[src/rtl/pipe_stage_skid.sv]
// Inter-stage pipeline register with valid/ready handshake and a 2-entry skid buffer.
// A downstream stall never drops an upstream beat. Flush inserts a bubble with zero control.
// A saturating stall counter is exported for hazard-unit debug.
module pipe_stage_skid #(
  parameter int unsigned CTRL_W          = 9,
  parameter int unsigned DATA_W          = 111,
  parameter bit          FLUSH_ZERO_DATA = 1'b1,
  parameter int unsigned CNT_W           = 16
) (
  input  logic              clk,
  input  logic              rst_n,
  input  logic              flush,
  input  logic              in_valid,
  output logic              in_ready,
  input  logic [CTRL_W-1:0] in_ctrl,
  input  logic [DATA_W-1:0] in_data,
  output logic              out_valid,
  input  logic              out_ready,
  output logic [CTRL_W-1:0] out_ctrl,
  output logic [DATA_W-1:0] out_data,
  output logic [CNT_W-1:0]  stall_cnt
);

  // Encoding is {main_v, skid_v}; 2'b01 is unreachable.
  typedef enum logic [1:0] {
    StEmpty = 2'b00,
    StOne   = 2'b10,
    StTwo   = 2'b11
  } state_e;

  localparam logic [CNT_W-1:0] CntMax = '1;

  state_e            state_q, state_d;
  logic [CTRL_W-1:0] main_ctrl_q, main_ctrl_d;
  logic [DATA_W-1:0] main_data_q, main_data_d;
  logic [CTRL_W-1:0] skid_ctrl_q, skid_ctrl_d;
  logic [DATA_W-1:0] skid_data_q, skid_data_d;
  logic [CNT_W-1:0]  stall_cnt_q, stall_cnt_d;

  logic skid_v;
  logic acc_in;
  logic acc_out;

  assign skid_v    = state_q[0];
  assign out_valid = state_q[1];
  assign out_ctrl  = main_ctrl_q;
  assign out_data  = main_data_q;
  assign stall_cnt = stall_cnt_q;

  // Held low during reset so no beat ever looks accepted by a stage that is being cleared.
  assign in_ready = rst_n && !skid_v && !flush;
  assign acc_in   = in_valid && in_ready;
  assign acc_out  = out_valid && out_ready;

  // Next-state for occupancy and the main/skid entries.
  always_comb begin
    state_d     = state_q;
    main_ctrl_d = main_ctrl_q;
    main_data_d = main_data_q;
    skid_ctrl_d = skid_ctrl_q;
    skid_data_d = skid_data_q;
    if (flush) begin
      state_d     = StEmpty;
      main_ctrl_d = '0;
      skid_ctrl_d = '0;
      if (FLUSH_ZERO_DATA) begin
        main_data_d = '0;
        skid_data_d = '0;
      end
    end else begin
      unique case (state_q)
        StEmpty: begin
          if (acc_in) begin
            main_ctrl_d = in_ctrl;
            main_data_d = in_data;
            state_d     = StOne;
          end
        end
        StOne: begin
          if (acc_in && acc_out) begin
            main_ctrl_d = in_ctrl;
            main_data_d = in_data;
          end else if (acc_in) begin
            skid_ctrl_d = in_ctrl;
            skid_data_d = in_data;
            state_d     = StTwo;
          end else if (acc_out) begin
            // Data is left as-is; only control must read zero while empty.
            main_ctrl_d = '0;
            state_d     = StEmpty;
          end
        end
        StTwo: begin
          if (acc_out) begin
            main_ctrl_d = skid_ctrl_q;
            main_data_d = skid_data_q;
            skid_ctrl_d = '0;
            state_d     = StOne;
          end
        end
        default: begin
          state_d     = StEmpty;
          main_ctrl_d = '0;
          skid_ctrl_d = '0;
        end
      endcase
    end
  end

  // Saturating count of stalled cycles; flush cycles are not counted.
  always_comb begin
    stall_cnt_d = stall_cnt_q;
    if (out_valid && !out_ready && !flush && (stall_cnt_q != CntMax)) begin
      stall_cnt_d = stall_cnt_q + CNT_W'(1);
    end
  end

  // State registers with synchronous active-low reset.
  always_ff @(posedge clk) begin
    if (!rst_n) begin
      state_q     <= StEmpty;
      main_ctrl_q <= '0;
      main_data_q <= '0;
      skid_ctrl_q <= '0;
      skid_data_q <= '0;
      stall_cnt_q <= '0;
    end else begin
      state_q     <= state_d;
      main_ctrl_q <= main_ctrl_d;
      main_data_q <= main_data_d;
      skid_ctrl_q <= skid_ctrl_d;
      skid_data_q <= skid_data_d;
      stall_cnt_q <= stall_cnt_d;
    end
  end

endmodule
[config.mk]
export PLATFORM = ihp-sg13g2
export DESIGN_NAME = pipe_stage_skid
export DESIGN_NICKNAME = d
export VERILOG_FILES = /design/src/rtl/pipe_stage_skid.sv
export SDC_FILE = /design/constraint.sdc
export NUM_CORES = 1
export LEC_CHECK = 0
export BUFFER_PORTS_ARGS = -buffer_cell sg13g2_buf_2
export CAP_MARGIN = 20
export CORE_UTILIZATION = 25
export DETAILED_ROUTE_END_ITERATION = 8
export PLACE_DENSITY_LB_ADDON = 0.1
export SKIP_CTS_REPAIR_TIMING = 1
export SYNTH_ARGS = -nofsm -noshare
export SYNTH_HDL_FRONTEND = slang
export SYNTH_SLANG_ARGS = --single-unit
[constraint.sdc]
create_clock -name clk -period 1.97 [get_ports clk]
set_clock_uncertainty 0.1 [all_clocks]
set_input_delay 0.0985 -clock clk [delete_from_list [all_inputs] [get_ports clk]]
set_output_delay 0.0985 -clock clk [all_outputs]
set_load 0.02 [all_outputs]
==> impl_metrics.ini, run 1 <==
[status]
status = complete, no violations

[sta]
rsz0062_at_grt = no
fmax_mhz = 571
holdWs_ns = 0.0646
tns_ns = 0
setup_viol = 0
drv_fanout = 0
fin_crit_ns = 1.75
hold_violations = 0
tightest_slew_ns = 0.337
slew_headroom_pct = 86.5
timing.final.crit_share_pct = 88.9
slew_viol_final = 0

[critical_path]
path_cells = dlygate4sd3_1 -> buf_2 -> nand3b_1 -> nor3_2 -> buf_1 -> buf_2 -> buf_1 -> nand2_1 -> a21oi_1
r2r_slack_ns = 0.34
worstSetupEndpointType = flip-flop
worstSetupStartpointType = input port
critPathTopFamily = buffers and inverters
cp_slowest_stage_delay_ns = 0.35
cp_num_buf_inv = 5
cp.arrival_ns = 1.80
worstSetupPathType = in2reg
cp.required_ns = 2.02
cp_max_fo = 8
crit_start = in_valid
slowest_stage = dlygate4sd3_1
worstReg2RegStart = state_q[1]$_SDFFE_PP0P_

[detailed_routing]
drt-wirelength-per-cell_um = 29.3
wl_um = 61700
drt-metal2-wl_um = 33500
antenna_left = 0
metal4WireLength_um = 277
vias = 11461
vias_per_cell = 5.45
drt-pass1-iter-count = 4
metal3_length_um = 27900
drc = 0
drtIter0Drc = 466

[global_routing]
grt_use_total_pct = 6.92
grt_max_degree = 9
antenna_found_initial = 0
grt_pass1_wl_um = 90400
grt_overflow_total = 0
grt_pass1_vias = 12134

[final_layout]
final_cell_mix = 279 x buf_2, 258 x dfrbpq_1, 258 x tiehi, 242 x a21oi_1, 240 x nor3_1
drive_above_1_share_pct = 16.5
fin_nets = 2223
fill_cells = 5898
num_antenna_cells = 0
area_growth_pct = 39.8
layout_commonest_cell = buf_2

[floorplan]
initial_core_util_pct = 25.4
core-area_um2 = 90400
rows = 79
die_w_um = 338
die_height_um = 338
fp.dieArea_um2 = 114000
io_pins = 263
tapCellCount = 0

[logic_synthesis]
synth.avg_cell_area_um2 = 17.4
yosys.area.top_type_share_pct = 55.0
ys_seq_area_share_pct = 55.0
yosysTopAreaCell = dfrbpq_1
netlist_area_um2 = 23000
synth_seq_cells = 258
ys_types = 30
syn_inst = 1320
ys_top_cells_by_area = dfrbpq_1 55%, a21oi_1 9.6%, nor3_1 9.5%
yosysWarnings = 1

[power]
total_power_w = 0.0135
leakagePower_nw = 3810
peakVddDrop_uv = 7010
p_per_area_nw_per_um2 = 420

[clock_tree]
cts_buffers = 42
cts_root_buf = buf_16
cts_tree = built
cts.clk_slew.worst_paths_ns = 0.02
clockBufferDepth = 3
cts.sinks = 258
insertion_delay_ns = 0.28
cts.htree.levels = 3

[placement]
gp_congestion = 0.506
dpl.hpwl_um = 48200
portBuffers = 262

[flow_run]
cap_violations = 0

[hold_path]
min_path_type = in2reg
min-delay-start = out_ready
sequential cells by signal, summed over array words and instances, names as in the netlist:
register,count
out_data,111
skid_data_q,111
stall_cnt,16
out_ctrl,9
skid_ctrl_q,9
state_q,2
power by group:
group / total (W) / internal (W) / switching (W)
sequential: 0.00721 / 0.00718 / 0.0000249
combinational: 0.000805 / 0.000380 / 0.000425
clock: 0.00549 / 0.00369 / 0.00180
total: 0.0135 / 0.0112 / 0.00225
worst min-delay path, delay by kind of cell:
kind / cells / cell delay [ns]
buffers and inverters: 1 / 0.10
AND/OR/NAND/NOR: 2 / 0.12
AO/OA/AOI/OAI: 1 / 0.09
layer usage:
layer	part of all wire, %	up-vias	track usage, %
Metal5	0	-	0
Metal4	0.45	0	0
Metal3	45	68	11.7
Metal2	54	5247	16.3
Metal1	-	6146	-
cell type report:
type | count | area, um^2 | share of cell area, %
sequential | 258 | 12600 | 39.3
multi-input combinational | 922 | 9110 | 28.3
timing repair buffer | 605 | 6180 | 19.2
tie | 258 | 1870 | 5.83
inverter | 11 | 59.9 | 0.186
clock buffer | 50 | 2270 | 7.06
per-stage QoR:
step | instances | area (um^2) | setup slack (ns) | utilization, %
floorplan | 1577 | 24800 | 0.604 | -
detailed placement | 1932 | 27900 | 0.256 | 30.8
finish | 2104 | 32100 | 0.218 | 35.5
CTS | 1982 | 30100 | 0.310 | 33.3
global route | 2104 | 32100 | 0.00746 | 35.5
global placement | 1932 | 27900 | 0.272 | 30.8
path summary, 6_finish.rpt:
check                                                   end  depth (start not counted)
worst min-delay path                state_q[1]$_SDFFE_PP0P_                          4
worst max register to register  skid_data_q[7]$_SDFFE_PP0P_                          8
worst max-delay path            skid_data_q[7]$_SDFFE_PP0P_                          9
worst min register to register    out_data[40]$_SDFFE_PP0P_                          2
logic make-up after synthesis:
family / Yosys count / synth area share [%]
AOI/OAI and AO/OA: 261 / 10.6
and+or+nand+nor: 545 / 19.9
other: 1 / 0.0316
DFF: 258 / 55.0
muxes: 116 / 9.16
buffers and inverters: 139 / 5.33
synth_stat cells, drive strengths merged:
cell type  number
tiehi           1
dfrbpq        258
nand3b          1
mux2          116
or2             1
nor2           26
a221oi         11
and2            6
o21ai           6
inv            11
nand3          13
nor3          242
nand4          12
and4            3
nand2         231
nand2b          3
or4             1
a21oi         242
nor2b           1
nor4            4
a21o            1
or3             1
buf           128
a22oi           1
Note: power is estimated with default switching activity, not from simulation.
==> run 2, diff against run 1 <==
--- a/config.mk
+++ b/config.mk
@@ -9,6 +9,7 @@
 export CAP_MARGIN = 20
 export CORE_UTILIZATION = 25
 export DETAILED_ROUTE_END_ITERATION = 8
+export HOLD_SLACK_MARGIN = 0.08
 export PLACE_DENSITY_LB_ADDON = 0.1
 export SKIP_CTS_REPAIR_TIMING = 1
 export SYNTH_ARGS = -nofsm -noshare
==> run 2 against run 1 <==
Against the previous run:
- power hardly changed
- wire length hardly changed
- clock power hardly changed
- global-route usage stayed put
- largest power group unchanged
- sequential power hardly changed
- largest cell class unchanged
- critical path type unchanged
- die area stayed put
==> impl_metrics.ini, run 2 (synthesis gave the netlist of run 1 again) <==
[sta]
fin_crit_ns = 1.75
fmax_mhz = 572
tightest_slew_ns = 0.341
timing.final.crit_share_pct = 88.8
slew_headroom_pct = 86.4
drv_fanout = 0
hold_violations = 0
slew_viol_final = 0
tns_ns = 0
setup_viol = 0
rsz0062_at_grt = no

[global_routing]
grt_pass1_vias = 12134
antenna_found_initial = 0
grt_max_degree = 9
grt_overflow_total = 0
grt_pass1_wl_um = 90400
grt_use_total_pct = 6.92

[final_layout]
fin_nets = 2224
fin_area_um2 = 32100
final_cell_mix = 279 x buf_2, 258 x dfrbpq_1, 258 x tiehi, 242 x a21oi_1, 240 x nor3_1
drive_above_1_share_pct = 16.5
layout_commonest_cell = buf_2
regArea_um2 = 12600
fin_util_pct = 35.5
multi_input_area_um2 = 9110
fill_cells = 5896
num_antenna_cells = 0
area_growth_pct = 39.9
stdcell_count = 2105

[detailed_routing]
vias = 11444
drt-wirelength-per-cell_um = 29.3
vias_per_cell = 5.44
metal3_length_um = 27900
drt-metal2-wl_um = 33200
drtIter0Drc = 473
metal4WireLength_um = 526
antenna_left = 0
drt-pass1-iter-count = 4
drc = 0
wl_um = 61700

[floorplan]
tapCellCount = 0
initial_core_util_pct = 25.4
core-area_um2 = 90400
io_pins = 263
fp.dieArea_um2 = 114000
die_height_um = 338
rows = 79
die_w_um = 338

[placement]
portBuffers = 262
gp_congestion = 0.506
dpl.hpwl_um = 48200
place_inst = 1932
postPlaceCellArea_um2 = 27900

[critical_path]
r2r_slack_ns = 0.34
worstSetupEndpointType = flip-flop
cp.required_ns = 2.02
crit_start = in_valid
worstReg2RegStart = state_q[1]$_SDFFE_PP0P_
worstSetupStartpointType = input port
cp.arrival_ns = 1.80
cp_max_fo = 8
worstSetupPathType = in2reg
r2r-end = out_data[33]$_SDFFE_PP0P_
critPathCapture = skid_data_q[7]$_SDFFE_PP0P_
reg2reg_depth = 8

[hold_path]
min_path_type = in2reg

[power]
peakVddDrop_uv = 7040
p_per_area_nw_per_um2 = 420
leakagePower_nw = 3810
total_power_w = 0.0135

[clock_tree]
cts_tree = built
insertion_delay_ns = 0.28
cts.sinks = 258
cts.clk_slew.worst_paths_ns = 0.02
cts.htree.levels = 3
clockBufferDepth = 3
cts_root_buf = buf_16
cts_buffers = 42

[flow_run]
cap_violations = 0

[status]
status = complete, no violations
[run 2: cell types whose count changed in the layout (fill, tap and decap cells not counted)]
| cell | before | now |
|---|---|---|
| dlygate4sd3_1 | 122 | 123 |
[run 2: through the flow]
step	worst slack [ns]	hold slack (ns)
final	0.221	0.153
after global routing	0.00746	0.121
after CTS	0.310	-0.161
after detailed placement	0.256	0.182
after global placement	0.272	0.176
after floorplan	0.604	0.104
[run 2: per-layer routing]
metal,share of wire [%],global-route usage (%),vias up
Metal5,0,0,-
Metal4,0.85,0,0
Metal3,45,11.7,69
Metal2,54,16.3,5225
Metal1,-,-,6150
[run 2: cell type report]
type,instances,share of cell area [%]
sequential,258,39.3
tie,258,5.83
inverter,11,0.186
clock buffer,50,7.06
multi-input combinational,922,28.3
timing repair buffer,606,19.3
[run 2: how the worst min path moves through the flow]
| stage | endpoint | startpoint | cells after the start |
|---|---|---|---|
| floorplan | skid_data_q[0]$_SDFFE_PP0P_ | in_data[0] | 2 |
| global placement | skid_data_q[106]$_SDFFE_PP0P_ | in_data[106] | 3 |
| detailed placement | skid_data_q[106]$_SDFFE_PP0P_ | in_data[106] | 3 |
| CTS | skid_data_q[47]$_SDFFE_PP0P_ | in_data[47] | 3 |
| global route | stall_cnt[0]$_SDFFE_PN0P_ | flush | 5 |
| finish | stall_cnt[0]$_SDFFE_PN0P_ | flush | 5 |
[run 2: worst max-delay path: stages]
cell           delay (ns)
dlygate4sd3_1        0.35
buf_2                0.09
nand3b_1             0.30
nor3_2               0.24
buf_1                0.19
buf_2                0.17
buf_1                0.20
nand2_1              0.10
a21oi_1              0.07
[run 2: power by group]
group          switching, W  internal [W]
Combinational      0.000425      0.000381
Sequential        0.0000247       0.00718
Clock               0.00180       0.00369
==> run 3, diff against run 2 <==
--- a/config.mk
+++ b/config.mk
@@ -7,6 +7,7 @@
 export LEC_CHECK = 0
 export BUFFER_PORTS_ARGS = -buffer_cell sg13g2_buf_2
 export CAP_MARGIN = 20
+export CORE_ASPECT_RATIO = 0.8
 export CORE_UTILIZATION = 25
 export DETAILED_ROUTE_END_ITERATION = 8
 export HOLD_SLACK_MARGIN = 0.08
==> run 3 against run 2 <==
Against the previous run:
- power about the same
- sequential share of layout area down 0.18 points
- wire length up 0.56%
- fmax down 1.2%
- largest cell class unchanged
- highest routed layer unchanged
==> impl_metrics.ini, run 3 (synthesis gave the netlist of run 1 again) <==
[detailed_routing]
vias = 11423
drt-wirelength-per-cell_um = 29.3
drtIter0Drc = 504
antenna_left = 0
metal4WireLength_um = 273
drt-pass1-iter-count = 4
top_layer = Metal4
metal3_length_um = 26000
drt-metal2-wl_um = 35700
wl_um = 62000
vias_per_cell = 5.40
drc = 0

[sta]
holdWs_ns = 0.146
slew_viol_final = 0
hold_violations = 0
tns_ns = 0
fmax_mhz = 565
fin_crit_ns = 1.77
rsz0062_at_grt = no
slew_headroom_pct = 80.3
setup_viol = 0
tightest_slew_ns = 0.495
timing.final.crit_share_pct = 89.8
drv_fanout = 0

[clock_tree]
cts_root_buf = buf_16
cts.clk_slew.worst_paths_ns = 0.03
cts.htree.levels = 3
clockBufferDepth = 3
cts.sinks = 258
insertion_delay_ns = 0.27
cts_buffers = 42
cts_tree = built

[power]
p_per_area_nw_per_um2 = 418
peakVddDrop_uv = 11700
leakagePower_nw = 3830

[global_routing]
grt_max_degree = 9
antenna_found_initial = 0
grt_use_total_pct = 6.92
grt_overflow_total = 0
grt_pass1_vias = 11903
grt_pass1_wl_um = 90500

[floorplan]
die_w_um = 374
core-area_um2 = 90800
die_height_um = 306
io_pins = 263
rows = 71
initial_core_util_pct = 25.3
fp.dieArea_um2 = 114000
tapCellCount = 0

[critical_path]
r2r_slack_ns = 0.33
crit_start = in_valid
reg2reg_depth = 6
cp.required_ns = 2.01
r2r-end = out_data[29]$_SDFFE_PP0P_
worstSetupEndpointType = flip-flop
worstReg2RegStart = state_q[1]$_SDFFE_PP0P_
cp.arrival_ns = 1.81
worstSetupPathType = in2reg
cp_max_fo = 8
critPathCapture = skid_data_q[29]$_SDFFE_PP0P_
worstSetupStartpointType = input port

[status]
status = complete, no violations

[final_layout]
area_growth_pct = 40.5
final_cell_mix = 281 x buf_2, 258 x dfrbpq_1, 258 x tiehi, 242 x a21oi_1, 240 x nor3_1
fin_nets = 2233
drive_above_1_share_pct = 16.8
multi_input_area_um2 = 9110
layout_commonest_cell = buf_2
regArea_um2 = 12600
fill_cells = 5919
stdcell_count = 2114
num_antenna_cells = 0

[placement]
dpl.hpwl_um = 48700
place_inst = 1941
gp_congestion = 0.477
portBuffers = 262

[flow_run]
cap_violations = 0

[hold_path]
min_path_type = in2reg
## run 3: cell types whose count changed in the layout (fill, tap and decap cells not counted), sizes merged
cell,delta
buf,+9
## run 3: worst min-delay path by stage
stage | from | cells after the start | to | slack (ns)
2_1_floorplan | in_data[0] | 2 | skid_data_q[0]$_SDFFE_PP0P_ | 0.10
3_3_place_gp | in_data[47] | 3 | skid_data_q[47]$_SDFFE_PP0P_ | 0.18
3_5_place_dp | in_data[94] | 3 | skid_data_q[94]$_SDFFE_PP0P_ | 0.18
4_1_cts | in_data[94] | 3 | skid_data_q[94]$_SDFFE_PP0P_ | -0.16
5_1_grt | flush | 4 | stall_cnt[0]$_SDFFE_PN0P_ | 0.11
6_report | flush | 5 | stall_cnt[0]$_SDFFE_PN0P_ | 0.15
## run 3: where the power goes
group	total (W)	switching, W	internal, W
logic	0.000819	0.000428	0.000390
clock network	0.00547	0.00178	0.00369
registers	0.00721	0.0000246	0.00718
total	0.0135	0.00223	0.0113
## run 3: critical path, cell delays in order
cell           delay, ns
dlygate4sd3_1       0.35
buf_2               0.10
nand3b_1            0.24
nor3_2              0.25
buf_4               0.20
buf_4               0.14
buf_1               0.09
buf_1               0.16
nand2_1             0.10
a21oi_1             0.07
## run 3: cell type report
cell class              count  share of cell area, %
repair buffers            615                   19.6
inverters                  11                  0.185
multi-input cells         922                   28.2
tie cells                 258                   5.80
flip-flops and latches    258                   39.1
clock buffers              50                   7.02
## run 3: routing by layer
metal	vias to the layer above	global-route usage [%]
Metal5	-	0
Metal4	0	0.0329
Metal3	68	10.9
Metal2	5195	17.3
Metal1	6160	-
## run 3: per-stage QoR
stage	area, um^2	util [%]	power, W	setup slack (ns)
after global routing	32300	35.5	0.0139	0.0294
after global placement	28000	30.8	0.00794	0.281
final	32300	35.5	0.0135	0.200
after CTS	30300	33.3	0.0135	0.258
after floorplan	24800	-	0.00761	0.604
after detailed placement	28000	30.8	0.00794	0.206
